## config.mk

```make
export PLATFORM = ihp-sg13g2
export DESIGN_NAME = dec_n_seq
export DESIGN_NICKNAME = d
export VERILOG_FILES = /design/src/rtl/dec_pkg.sv /design/src/rtl/dec_onehot.sv /design/src/rtl/dec_n_seq.sv
export SDC_FILE = /design/constraint.sdc
export NUM_CORES = 1
export LEC_CHECK = 0
export BUFFER_PORTS_ARGS = -buffer_cell sg13g2_buf_4
export CORE_AREA = 20 20 83 86
export CTS_CLUSTER_DIAMETER = 120
export DETAILED_ROUTE_END_ITERATION = 8
export DIE_AREA = 0 0 103 106
export GPL_TIMING_DRIVEN = 0
export PLACE_DENSITY = 0.51
export RECOVER_POWER = 100
export SLEW_MARGIN = 20
export SYNTH_ARGS = -nofsm -noshare
export SYNTH_HDL_FRONTEND = slang
export SYNTH_SLANG_ARGS = --single-unit
```

## constraint.sdc

```tcl
create_clock -name clk -period 0.9 [get_ports clk]
set_input_delay 0.045 -clock clk [delete_from_list [all_inputs] [get_ports clk]]
set_output_delay 0.045 -clock clk [all_outputs]
set_load 0.05 [all_outputs]
```

## src/rtl/dec_pkg.sv

```systemverilog
`default_nettype none
// ============================================================================
// Module   : dec_pkg
// Purpose  : Shared state encoding, mode constants and one-hot helper for
//            the dec_n_seq select/strobe generator.
// Revision : 1.0 - initial release
// ============================================================================
package dec_pkg;

  typedef enum logic [1:0] {
    ST_IDLE  = 2'd0,
    ST_HOLD  = 2'd1,
    ST_SWEEP = 2'd2
  } state_t;

  localparam logic c_MODE_HOLD  = 1'b0;
  localparam logic c_MODE_SWEEP = 1'b1;
  localparam int   c_MAX_N      = 8;

  // Full-width result; callers keep the low 2**N bits.
  function automatic logic [(2**c_MAX_N)-1:0] onehot(input logic [c_MAX_N-1:0] idx);
    onehot      = '0;
    onehot[idx] = 1'b1;
  endfunction

endpackage
`default_nettype wire

```

## src/rtl/dec_onehot.sv

```systemverilog
`default_nettype none
// ============================================================================
// Module   : dec_onehot
// Purpose  : Combinational N-to-2^N one-hot decoder with enable.
// Revision : 1.0 - initial release
// ============================================================================
module dec_onehot
  import dec_pkg::*;
#(
  parameter int N = 3
) (
  input  logic [N-1:0]      i_idx,
  input  logic              i_en,
  output logic [2**N-1:0]   o_y
);

  localparam int c_W = 2**N;

  assign o_y = i_en ? c_W'(onehot(8'(i_idx))) : '0;

endmodule
`default_nettype wire

```

## src/rtl/dec_n_seq.sv

```systemverilog
`default_nettype none
// ============================================================================
// Module   : dec_n_seq
// Purpose  : Registered N-to-2^N one-hot decoder with load/hold/sweep modes.
//            Macro DEC_SWEEP_EN enables the walking-one sweep and wrap pulse.
// Revision : 1.0 - initial release
// ============================================================================
module dec_n_seq
  import dec_pkg::*;
#(
  parameter int N = 3
) (
  input  logic              clk,
  input  logic              rst,
  input  logic              en,
  input  logic              load,
  input  logic              stop,
  input  logic              mode,
  input  logic              dir,
  input  logic [N-1:0]      a,
  output logic [2**N-1:0]   y,
  output logic [N-1:0]      idx,
  output logic              wrap,
  output logic              busy
);

  state_t              r_state;
  state_t              w_state_nxt;
  logic [N-1:0]        r_idx;
  logic [N-1:0]        w_idx_nxt;
  logic [2**N-1:0]     r_y;
  logic [2**N-1:0]     w_y_nxt;
  logic                r_wrap;
  logic                w_wrap_nxt;
  logic                r_busy;
  logic                w_dec_en;

  always_comb begin
    w_state_nxt = r_state;
    w_idx_nxt   = r_idx;
    w_dec_en    = 1'b0;
    w_wrap_nxt  = 1'b0;
    if (stop) begin
      w_state_nxt = ST_IDLE;
    end else if (load) begin
      w_idx_nxt = a;
      w_dec_en  = en;
`ifdef DEC_SWEEP_EN
      w_state_nxt = (mode == c_MODE_SWEEP) ? ST_SWEEP : ST_HOLD;
`else
      w_state_nxt = ST_HOLD;
`endif
    end else begin
      case (r_state)
        ST_HOLD: w_dec_en = en;
`ifdef DEC_SWEEP_EN
        ST_SWEEP: begin
          if (en) begin
            w_dec_en = 1'b1;
            if (dir) begin
              w_idx_nxt  = r_idx - 1'b1;
              w_wrap_nxt = (r_idx == '0);
            end else begin
              w_idx_nxt  = r_idx + 1'b1;
              w_wrap_nxt = (r_idx == '1);
            end
          end
        end
`endif
        default: ;
      endcase
    end
`ifndef DEC_SWEEP_EN
    // mode/dir have no effect in this build; folded into a constant zero.
    w_wrap_nxt = 1'b0 & mode & dir;
`endif
  end

  dec_onehot #(.N(N)) u_dec (
    .i_idx (w_idx_nxt),
    .i_en  (w_dec_en),
    .o_y   (w_y_nxt)
  );

  always_ff @(posedge clk) begin
    if (rst) begin
      r_state <= ST_IDLE;
      r_idx   <= '0;
      r_y     <= '0;
      r_wrap  <= 1'b0;
      r_busy  <= 1'b0;
    end else begin
      r_state <= w_state_nxt;
      r_idx   <= w_idx_nxt;
      r_y     <= w_y_nxt;
      r_wrap  <= w_wrap_nxt;
      r_busy  <= (w_state_nxt != ST_IDLE);
    end
  end

  assign y    = r_y;
  assign idx  = r_idx;
  assign wrap = r_wrap;
  assign busy = r_busy;

endmodule
`default_nettype wire

```

# --- Word level (Yosys, flattened, before mapping) ---
# Cells that the tools add are included.
# Widths: inputs -> output; s select.
classes:
  n_bitwise: 1
  eq_ne: 1
  n_lt_le_gt_ge: 2
  reduce_logical: 3
  n_mux: 9
ops:
  columns: ["op", "count"]
  rows:
  - ["$lt 3x9->1 const B", 1]
  - ["$mux 3", 2]
  - ["$mux 1", 4]
  - ["$mux 2", 2]
  - ["$demux 1 s3", 1]
  - ["$ge 3x1->1 const B", 1]
  - ["$eq 2x1->1 const B", 1]
  - ["$reduce_bool 2->1", 1]
  - ["$reduce_or 2->1", 1]
  - ["$logic_and 1x1->1", 1]
  - ["$not 1->1", 1]
word_totals:
  output_inout_bits: 13
  input_bits: 10
  elab_cells: 20
  reg_bits: 14

# --- Logic depth before layout (Yosys ltp) ---
# Gate-level depths: netlist of run 1.
logic_depth:
  depth_word: 6
  depth_mapped: 4
  depth_no_buf: 3

# --- Hierarchy ---
# A second synthesis of run 1 with hierarchy kept.
unflattened:
  cells_unflattened: 62
  area_unflattened_um2: 1164.8
modules_own_cells:
  columns: ["module", "seq_area_each_um2", "area_per_inst_um2", "cells_per_inst", "n_inst"]
  rows:
  - ["dec_n_seq", 685.8, 1045.1, 49, 1]
  - ["dec_onehot", 0.0, 119.8, 13, 1]

# --- Worst setup path after synthesis of run 1 ---
# No wires, ideal clock.
synth_path:
  path_type: "register -> register"
  start: "reg r_idx[1] (netlist: idx[1])"
  end: "reg r_y[6] (netlist: y[6])"
  t_arrival_ps: 680
  required_ps: 757
  synth_period_minus_slack_ps: 822
  slack_ps: 78
  path_buffers: 0
  stages_incl_launch_ff: 4
  setup_time_ps: 143
  path_cell_list: "dfrbpq_1 > nand2_1 > mux2_1 > nor4_1"
synth_between:
  elab_chain_len: 6
  word_cells_on_any_way: 7
  classes_between: "order compare: 2; mux: 4; reduce/logical: 1"
synth_lines:
  columns: ["element", "line", "text"]
  rows:
  - ["start: declaration", "dec_n_seq.sv:29", "logic [N-1:0] r_idx;"]
  - ["start signal: assignment", "dec_n_seq.sv:94", "r_idx <= w_idx_nxt;"]
  - ["$mux 3", "dec_n_seq.sv:45", "end else if (load) begin"]
  - ["$mux 3 *", "dec_n_seq.sv:43", "if (stop) begin"]
  - ["$lt 3x9->1 (implied by the code) / $ge 3x1->1 (equally long branches)", "dec_pkg.sv:23", "onehot[idx] = 1'b1;"]
  - ["$logic_and 1x1->1 (implied by the code)", "dec_pkg.sv:23", null]
  - ["$mux 1 (implied by the code)", "dec_pkg.sv:23", null]
  - ["$demux 1 s3 *", "dec_pkg.sv:23", null]
  - ["end signal: assignment", "dec_n_seq.sv:95", "r_y <= w_y_nxt;"]
  - ["end: declaration", "dec_n_seq.sv:31", "logic [2**N-1:0] r_y;"]
# Every way passes the cells marked *; elsewhere a longest branch is shown, timed or not.
# A chain may end at the register's enable or synchronous reset.

# --- Final worst setup path of run 1 ---
layout_path:
  start: "reg r_state[1]"
  end: "reg r_y[4] (netlist: y[4])"
layout_between:
  elab_chain_len: 6
layout_lines:
  columns: ["element", "line", "text"]
  rows:
  - ["start: declaration", "dec_n_seq.sv:27", "state_t r_state;"]
  - ["start signal: assignment", "dec_n_seq.sv:93", "r_state <= w_state_nxt;"]
  - ["$eq 2x1->1", "dec_n_seq.sv:54", "case (r_state)"]
  - ["$mux 1", "dec_n_seq.sv:54", null]
  - ["$mux 1", "dec_n_seq.sv:45", null]
  - ["$mux 1", "dec_n_seq.sv:43", null]
  - ["$not 1->1 (no source line)", null, null]
  - ["$reduce_or 2->1 (no source line)", null, null]
# No other way between the ends.

==> results.json, run 1 <==
{
  "synth_top_cell_by_area": "dfrbpq_1",
  "setup.worst_path.start_class": "flop",
  "floorplan.die.width_um": 103,
  "metal4_wire_length_um": 0,
  "worst_ir_drop_vdd_mv": 3.39,
  "placeableCoreArea_sq_mm": 0.00377,
  "metal3_wirelength_um": 866,
  "type_of_the_setup_path_with_the_least_slack": "flop to flop",
  "initialDrtViolationCount": 18,
  "maxCapViolations": 0,
  "share_of_layout_cells_above_drive_strength_1": 0.172,
  "grt_pass1_vias": 499,
  "detailedRoute.firstPassIterationCount": 3,
  "timing.critical_path.fanout_max": 8,
  "synth_top_cells_by_count": "dfrbpq_1, nor4_1, mux2_2, nand2b_1",
  "post-dp-hpwl_mm": 1.55,
  "cp_data_arrival_time_ns": 0.80,
  "worst-slew-pin-transition_ns": 0.322,
  "cts_buffers": 3,
  "drc_errors": 0,
  "vias_per_cell": 4.69,
  "netlist.area_leader.share": 0.592,
  "finalMaxSlewViolations": 0,
  "final_min_period_over_clock_period": 0.854,
  "yosys_warnings": 1,
  "ctsRootBufferMaster": "buf_2",
  "max_clock_freq_mhz": 1300,
  "antennaDiodeCount": 0,
  "fin_tns_setup_ns": 0,
  "final_antenna_net_count": 0,
  "gpl.final_weighted_congestion": 0.528,
  "port_buffers": 19,
  "finalNonFillerCells": 93,
  "area.growth.synth_to_final_pct": 28.8,
  "die_h_um": 106,
  "clk_latency_ns": 0.17,
  "grt.overflow.total": 0,
  "grt_first_pass_wirelength_mm": 3.18,
  "grt_start_max_net_pins": 9,
  "floorplan.initialDensity": 0.307,
  "core.rowCount": 16,
  "synth.yosys.seq_area_share": 0.592,
  "grt_use_total": 0.0282,
  "clkSlewWorstSetupHoldPaths_ns": 0.08,
  "fin_worst_skew_ns": 0.00287,
  "nNetsFinal": 105,
  "timing.reg2reg.setup_slack_ns": 0.13,
  "wirelength_mm": 1.99,
  "yosys.cell_count.top_type": "dfrbpq_1",
  "cts_tree": "built",
  "power.leakage_uw": 0.148,
  "fanout_violations": 0,
  "worst_case_headroom_to_the_max_slew_limit": 0.872,
  "htree_levels": 1,
  "clock_path_buffers": 2,
  "synthTopCellsByArea": "dfrbpq_1, mux2_2, nor4_1",
  "fin_total_pwr_uw": 1160,
  "placement.setup.worst_slack_ns": 0.0882,
  "power_per_cell_area_mw_per_mm2": 779,
  "io_pins": 23,
  "timing.final.crit_period_ns": 0.768,
  "finalWorstSetupSlack_ns": 0.132,
  "worst_hold_path_class": "input pin to flop",
  "yosys_register_bits": 14,
  "hold_viol_final": 0,
  "design.die.area_sq_mm": 0.0109,
  "ys_types": 16,
  "synth_area_per_cell_sq_um": 20.7,
  "routed_wire_length_per_instance_um": 21.4,
  "cts_sinks": 14,
  "tapcell.inserted": 0,
  "post-place-cells": 88,
  "netlist_area_sq_mm": 0.00116,
  "detailroute.via_count": 436,
  "whs_ns": 0.0158,
  "post_cts.resized_instances": 0,
  "crit_required_ns": 0.93,
  "setup_repair_after_global_routing_missed_its_margin": "false",
  "crit_path_capture_type": "flop",
  "synth_ff_type": "dfrbpq_1",
  "wl_metal2_mm": 1.12,
  "synthesis.instances": 56,
  "status": "finished clean",
  "finish_stage_setup_viols": 0,
  "number_of_antenna_violations_at_the_first_check_in_global_routing": 0
}
==> placed cells by master (no fill, tap or decap), types with 2 or more instances in the layout <==
| cell type | synthesis | final |
|---|---|---|
| dlygate4sd3_1 | 0 | 2 |
| inv_1 | 3 | 3 |
| buf_1 | 1 | 14 |
| nor4_1 | 9 | 9 |
| or2_1 | 3 | 3 |
| mux2_2 | 6 | 5 |
| nand2b_1 | 4 | 4 |
| dfrbpq_1 | 14 | 14 |
| nor2b_1 | 3 | 3 |
| nand2_1 | 3 | 3 |
| mux2_1 | 2 | 3 |
| buf_2 | 0 | 3 |
| buf_4 | 0 | 6 |
| nor2_1 | 3 | 3 |
| tiehi | 1 | 14 |
==> registers in the layout, indices dropped and copies added, names as in the netlist <==
name	flops
y	8
r_state	2
idx	3
busy	1
==> per-stage QoR <==
stage | utilization | cell area [sq um]
2_1_floorplan | - | 1250
3_5_place_dp | 0.405 | 1530
4_1_cts | 0.417 | 1570
6_report | 0.396 | 1490
5_1_grt | 0.396 | 1490
3_3_place_gp | 0.405 | 1530
==> critical path: stages, from the launching register on <==
cell and delay, ns:
dfrbpq_1 0.19, inv_1 0.04, a21oi_1 0.20, nor4_1 0.19
==> final cells by class <==
| class | count | area [sq um] |
|---|---|---|
| multi-input combinational | 35 | 410 |
| tie | 15 | 109 |
| timing repair buffer | 21 | 214 |
| fill | 244 | 2280 |
| sequential | 14 | 686 |
| buffer | 2 | 30.8 |
| clock buffer | 3 | 27.2 |
| inverter | 3 | 16.3 |
==> where the power goes <==
| group | switching, uW | internal, uW |
|---|---|---|
| combinational | 66.0 | 59.0 |
| sequential | 5.29 | 847 |
| clock | 119 | 67.2 |
==> kinds of logic after synthesis <==
kind of cell	after synthesis	share of synthesized area
multiplexers	8	0.135
other	2	0.0125
flip-flops	14	0.592
buffers and inverters	5	0.0407
AO/OA/AOI/OAI	1	0.00782
AND/OR/NAND/NOR	26	0.213
==> per-layer routing <==
layer / track usage / share of wire / vias up
Metal4: 0 / 0 / 0
Metal5: 0 / 0 / -
Metal1: - / - / 262
Metal2: 0.0713 / 0.56 / 174
Metal3: 0.0454 / 0.44 / 0
==> timing repair <==
item,4_1_cts,5_1_grt
hold buffers,1,1
endpoints found under the hold margin,3,1
setup buffers,0,0
==> path summary, 6_finish.rpt <==
path | end | cells after the start | from
worst max-delay path | y[4]$_SDFF_PP0_ | 3 | r_state[1]$_SDFF_PP0_
worst min-delay path | r_state[1]$_SDFF_PP0_ | 2 | stop
worst max register to register | y[4]$_SDFF_PP0_ | 3 | r_state[1]$_SDFF_PP0_
worst min register to register | r_state[1]$_SDFF_PP0_ | 2 | r_state[1]$_SDFF_PP0_
(Power assumes the default switching activity.)
==> inputs of run 2 (changes only) <==
Clock period 0.9 ns to 0.8 ns, I/O delays scaled along.
==> run 2 against run 1 <==
  * Critical endpoint is now y[3]$_SDFF_PP0_
  * Critical path type unchanged
  * Power grew 14%
  * Global-route usage shrank 0.077 points
  * Setup slack lost 0.068 ns
  * Clock skew grew 0.0052 ns
  * Sequential cell count is the same
  * Largest power group unchanged
  * Via count grew 0.23%
==> results.json, run 2 (synthesis results as in run 1) <==
{
  "status": "finished clean",
  "placeableCoreArea_sq_mm": 0.00377,
  "cts_tree": "built",
  "core.rowCount": 16,
  "finalMaxSlewViolations": 0,
  "hold_depth": 2,
  "htree_levels": 1,
  "setup_repair_after_global_routing_missed_its_margin": "false",
  "design.die.area_sq_mm": 0.0109,
  "clkSlewWorstSetupHoldPaths_ns": 0.08,
  "cts_sinks": 14,
  "routed_wire_length_per_instance_um": 19.9,
  "hold_viol_final": 0,
  "fin_total_pwr_uw": 1330,
  "clock_path_buffers": 2,
  "nNetsFinal": 106,
  "worst_ir_drop_vdd_mv": 10.2,
  "grt_pass1_vias": 491,
  "gpl.final_weighted_congestion": 0.519,
  "whs_endpoint": "r_state[1]$_SDFF_PP0_",
  "grt_use_total": 0.0275,
  "timing.final.crit_period_ns": 0.736,
  "area.growth.synth_to_final_pct": 33.3,
  "ctsRootBufferMaster": "buf_2",
  "final_core_util": 0.410,
  "power_per_cell_area_mw_per_mm2": 861,
  "largest_register_ff_count": 8,
  "cts_post_setup_buffers_inserted": 0,
  "final_min_period_over_clock_period": 0.920,
  "fanout_violations": 0,
  "maxCapViolations": 0,
  "crit_slowest_cell": "dfrbpq_1",
  "share_of_layout_cells_above_drive_strength_1": 0.232,
  "whs_ns": 0.0239,
  "drc_errors": 0,
  "reg2reg_from": "idx[0]$_SDFF_PP0_",
  "crit_required_ns": 0.82,
  "grt_start_max_net_pins": 9,
  "antennaDiodeCount": 0,
  "io_pins": 23,
  "detailedRoute.firstPassIterationCount": 2,
  "worst_case_headroom_to_the_max_slew_limit": 0.910,
  "power.leakage_uw": 0.143,
  "cts_buffers": 3,
  "fin_worst_skew_ns": 0.00810,
  "ff2ff_path_depth": 3,
  "vias_per_cell": 4.60,
  "finish_stage_setup_viols": 0,
  "max_clock_freq_mhz": 1360,
  "floorplan.initialDensity": 0.307,
  "timing.hold.worst.start": "load",
  "cp_data_arrival_time_ns": 0.76,
  "port_buffers": 19,
  "worst_setup_path_startpoint": "idx[0]$_SDFF_PP0_",
  "timing.critical_path.fanout_max": 5,
  "final_antenna_net_count": 0,
  "path_cells": "inv_1 -> mux2_2 -> nor4_1",
  "cpPeakStageDelay_ns": 0.22,
  "die_h_um": 106,
  "grt.overflow.total": 0,
  "floorplan.die.width_um": 103,
  "type_of_the_setup_path_with_the_least_slack": "flop to flop",
  "worst-slew-pin-transition_ns": 0.225,
  "crit_path_capture_type": "flop",
  "final_cell_mix": "buf_1, tiehi, dfrbpq_1, nor4_1, buf_4",
  "detailroute.via_count": 437,
  "crit-reg2reg-capture": "y[3]$_SDFF_PP0_",
  "initialDrtViolationCount": 9,
  "worst_hold_path_class": "input pin to flop",
  "clk_latency_ns": 0.17,
  "tapcell.inserted": 0,
  "grt_first_pass_wirelength_mm": 3.15,
  "timing.reg2reg.setup_slack_ns": 0.06,
  "wirelength_mm": 1.90,
  "setup.worst_path.start_class": "flop",
  "number_of_antenna_violations_at_the_first_check_in_global_routing": 0
}
-- run 2: changes by cell type in the layout (fill, tap and decap cells not counted), sizes merged --
| cell | previous run | this run |
|---|---|---|
| buf | 24 | 25 |
| dlygate4sd3 | 2 | 3 |
-- run 2: stage by stage --
stage | std cells | setup slack [ns] | TNS, ns | cell area, sq um
after floorplan | 69 | 0.0000165 | 0 | 1260
after global placement | 88 | -0.0155 | -0.0232 | 1530
after detailed placement | 88 | -0.0141 | -0.0215 | 1530
after CTS | 95 | 0.0139 | 0 | 1620
after global routing | 95 | 0.00974 | 0 | 1550
final | 95 | 0.0637 | 0 | 1550
-- run 2: repair_timing --
action / CTS / global route
hold buffers: 3 / 0
hold endpoints to repair: 3 / 0
endpoints found under the setup margin: 0 / 7
gates resized for setup: 0 / 2
-- run 2: metal layers --
metal   wire (um)  GRT usage
Metal5          0          0
Metal2       1050     0.0717
Metal3        844     0.0425
Metal4          0          0
-- run 2: area by class of cell --
| class | count | area, sq um |
|---|---|---|
| timing repair buffer | 22 | 238 |
| buffer | 2 | 30.8 |
| tie | 15 | 109 |
| sequential | 14 | 689 |
| fill | 251 | 2230 |
| clock buffer | 4 | 34.5 |
| inverter | 3 | 16.3 |
| multi-input combinational | 35 | 428 |
-- run 2: power by group --
part / total (uW) / switching (uW) / internal [uW]
combinational: 147 / 75.2 / 71.8
clock: 224 / 135 / 89.3
sequential: 961 / 6.30 / 954
total: 1330 / 216 / 1120
-- run 2: worst max-delay path by stage --
stage                      endpoint  slack [ns]  depth (start not counted)
floorplan           y[7]$_SDFF_PP0_     0.00002                          3
global placement    y[7]$_SDFF_PP0_       -0.02                          5
detailed placement  y[3]$_SDFF_PP0_       -0.01                          5
CTS                 y[3]$_SDFF_PP0_        0.01                          3
global route        y[3]$_SDFF_PP0_        0.01                          3
finish              y[3]$_SDFF_PP0_        0.06                          3
-- run 2: worst max-delay path: cells and delay by family (launching register included) --
family	cells	cell delay, ns
DFF	1	0.22
buffers and inverters	1	0.04
muxes	1	0.17
and+or+nand+nor	1	0.16
==> inputs of run 3 (changes only) <==
Settings changed: CELL_PAD_IN_SITES_DETAIL_PLACEMENT set to 1, CELL_PAD_IN_SITES_GLOBAL_PLACEMENT set to 1, PLACE_DENSITY 0.51 to 0.62.
==> run 3 against run 2 <==
  * Largest cell class unchanged
  * Critical path type unchanged
  * Final cell count unchanged
  * Combinational power hardly changed
  * Critical endpoint unchanged
  * Largest power group unchanged
  * Via count is 3.0% higher
==> results.json, run 3 (synthesis results as in run 1) <==
{
  "crit_path_capture_type": "flop",
  "wirelength_mm": 2.06,
  "drc_errors": 0,
  "tapcell.inserted": 0,
  "status": "finished clean",
  "metal4_wire_length_um": 19,
  "placement.setup.worst_slack_ns": -0.0275,
  "grt_pass1_vias": 506,
  "crit_required_ns": 0.83,
  "maxCapViolations": 0,
  "clk_latency_ns": 0.18,
  "fin_worst_skew_ns": 0.00994,
  "floorplan.initialDensity": 0.307,
  "antennaDiodeCount": 0,
  "grt_start_max_net_pins": 9,
  "dpl_cell_area_sq_mm": 0.00153,
  "placeableCoreArea_sq_mm": 0.00377,
  "cts_sinks": 14,
  "clkSlewWorstSetupHoldPaths_ns": 0.08,
  "finish_stage_setup_viols": 0,
  "detailedRoute.firstPassIterationCount": 2,
  "fillers": 272,
  "grt.overflow.total": 0,
  "finalWorstSetupSlack_ns": 0.0696,
  "floorplan.die.width_um": 103,
  "cts_buffers": 3,
  "finalMaxSlewViolations": 0,
  "crit_slowest_cell": "dfrbpq_2",
  "number_of_antenna_violations_at_the_first_check_in_global_routing": 0,
  "worst_hold_path_class": "input pin to flop",
  "worst_case_headroom_to_the_max_slew_limit": 0.910,
  "detailroute.via_count": 450,
  "area.growth.synth_to_final_pct": 34.1,
  "whs_ns": 0.0230,
  "power_per_cell_area_mw_per_mm2": 859,
  "htree_levels": 1,
  "timing.critical_path.buf_inv": 1,
  "nNetsFinal": 106,
  "routed_wire_length_per_instance_um": 21.7,
  "max_clock_freq_mhz": 1370,
  "worst-slew-pin-transition_ns": 0.226,
  "gpl.final_weighted_congestion": 0.524,
  "post-dp-hpwl_mm": 1.66,
  "cts_tree": "built",
  "largest_register_ff_count": 8,
  "finalNonFillerCells": 95,
  "setup_repair_after_global_routing_missed_its_margin": "false",
  "ctsRootBufferMaster": "buf_2",
  "final_cell_mix": "tiehi, buf_1, dfrbpq_1, nor4_1, buf_4",
  "clock_path_buffers": 2,
  "post-place-cells": 88,
  "postLayoutCellArea_sq_mm": 0.00155,
  "type_of_the_setup_path_with_the_least_slack": "flop to flop",
  "share_of_layout_cells_above_drive_strength_1": 0.253,
  "worst_ir_drop_vdd_mv": 2.84,
  "power.leakage_uw": 0.137,
  "cts_post_setup_buffers_inserted": 0,
  "cpPeakStageDelay_ns": 0.22,
  "cp_data_arrival_time_ns": 0.76,
  "final_min_period_over_clock_period": 0.913,
  "fanout_violations": 0,
  "initialDrtViolationCount": 18,
  "layout.cells.most_common": "tiehi",
  "vias_per_cell": 4.74,
  "die_h_um": 106,
  "timing.critical_path.fanout_max": 5,
  "metal3_wirelength_um": 955,
  "port_buffers": 19,
  "core.rowCount": 16,
  "grt_use_total": 0.0289,
  "wl_metal2_mm": 1.08,
  "grt_first_pass_wirelength_mm": 3.24,
  "timing.final.crit_period_ns": 0.730,
  "final_antenna_net_count": 0,
  "hold_viol_final": 0,
  "cp_top_family": "flip-flops",
  "design.die.area_sq_mm": 0.0109,
  "setup.worst_path.start_class": "flop",
  "io_pins": 23,
  "path_cells": "inv_1 -> mux2_2 -> nor4_1"
}
==> run 3: changes by cell type in the layout (fill, tap and decap cells not counted) <==
cell and change:
buf_1 -1, buf_4 +1, dfrbpq_1 -1, dfrbpq_2 +1
==> run 3: worst paths after layout <==
kind	slack (ns)	to	startpoint	cells past startpoint
worst max-delay path	0.07	y[3]$_SDFF_PP0_	idx[0]$_SDFF_PP0_	3
worst max register to register	0.07	y[3]$_SDFF_PP0_	idx[0]$_SDFF_PP0_	3
worst min register to register	0.33	r_state[1]$_SDFF_PP0_	r_state[1]$_SDFF_PP0_	2
worst min-delay path	0.02	r_state[1]$_SDFF_PP0_	load	2
==> run 3: cell type report <==
type / instances / area, sq um / share of cell area
buffer: 2 / 30.8 / 0.0198
clock buffer: 4 / 34.5 / 0.0222
inverter: 3 / 16.3 / 0.0105
multi-input combinational: 35 / 428 / 0.275
sequential: 14 / 691 / 0.445
tie: 15 / 109 / 0.0700
timing repair buffer: 22 / 245 / 0.158
==> run 3: power by group <==
part	internal, uW	switching, uW
Combinational	73.3	75.7
Clock	89.3	135
Sequential	955	6.43
==> run 3: worst register-to-register path: stages (launching register included) <==
cell	delay, ns
dfrbpq_2	0.22
inv_1	0.03
mux2_2	0.17
nor4_1	0.16
==> run 3: timing repair <==
action                                  4_1_cts  5_1_grt
hold endpoints to repair                      4        0
endpoints found under the setup margin        0        8
hold buffers                                  3        0
gates resized for setup                       0        3
==> run 3: stage by stage <==
step | total power (uW) | util | setup TNS, ns
6_report | 1340 | 0.412 | 0
5_1_grt | 1390 | 0.412 | 0
4_1_cts | 1350 | 0.428 | 0
3_5_place_dp | 1130 | 0.406 | -0.0450
3_3_place_gp | 1120 | 0.406 | -0.0208
2_1_floorplan | 1080 | - | 0
==> run 3: metal layers <==
| metal | track usage | up-vias | part of all wire |
|---|---|---|---|
| Metal1 | - | 265 | - |
| Metal2 | 0.0736 | 183 | 0.53 |
| Metal3 | 0.0461 | 2 | 0.46 |
| Metal4 | 0 | 0 | 0.0092 |
| Metal5 | 0 | - | 0 |
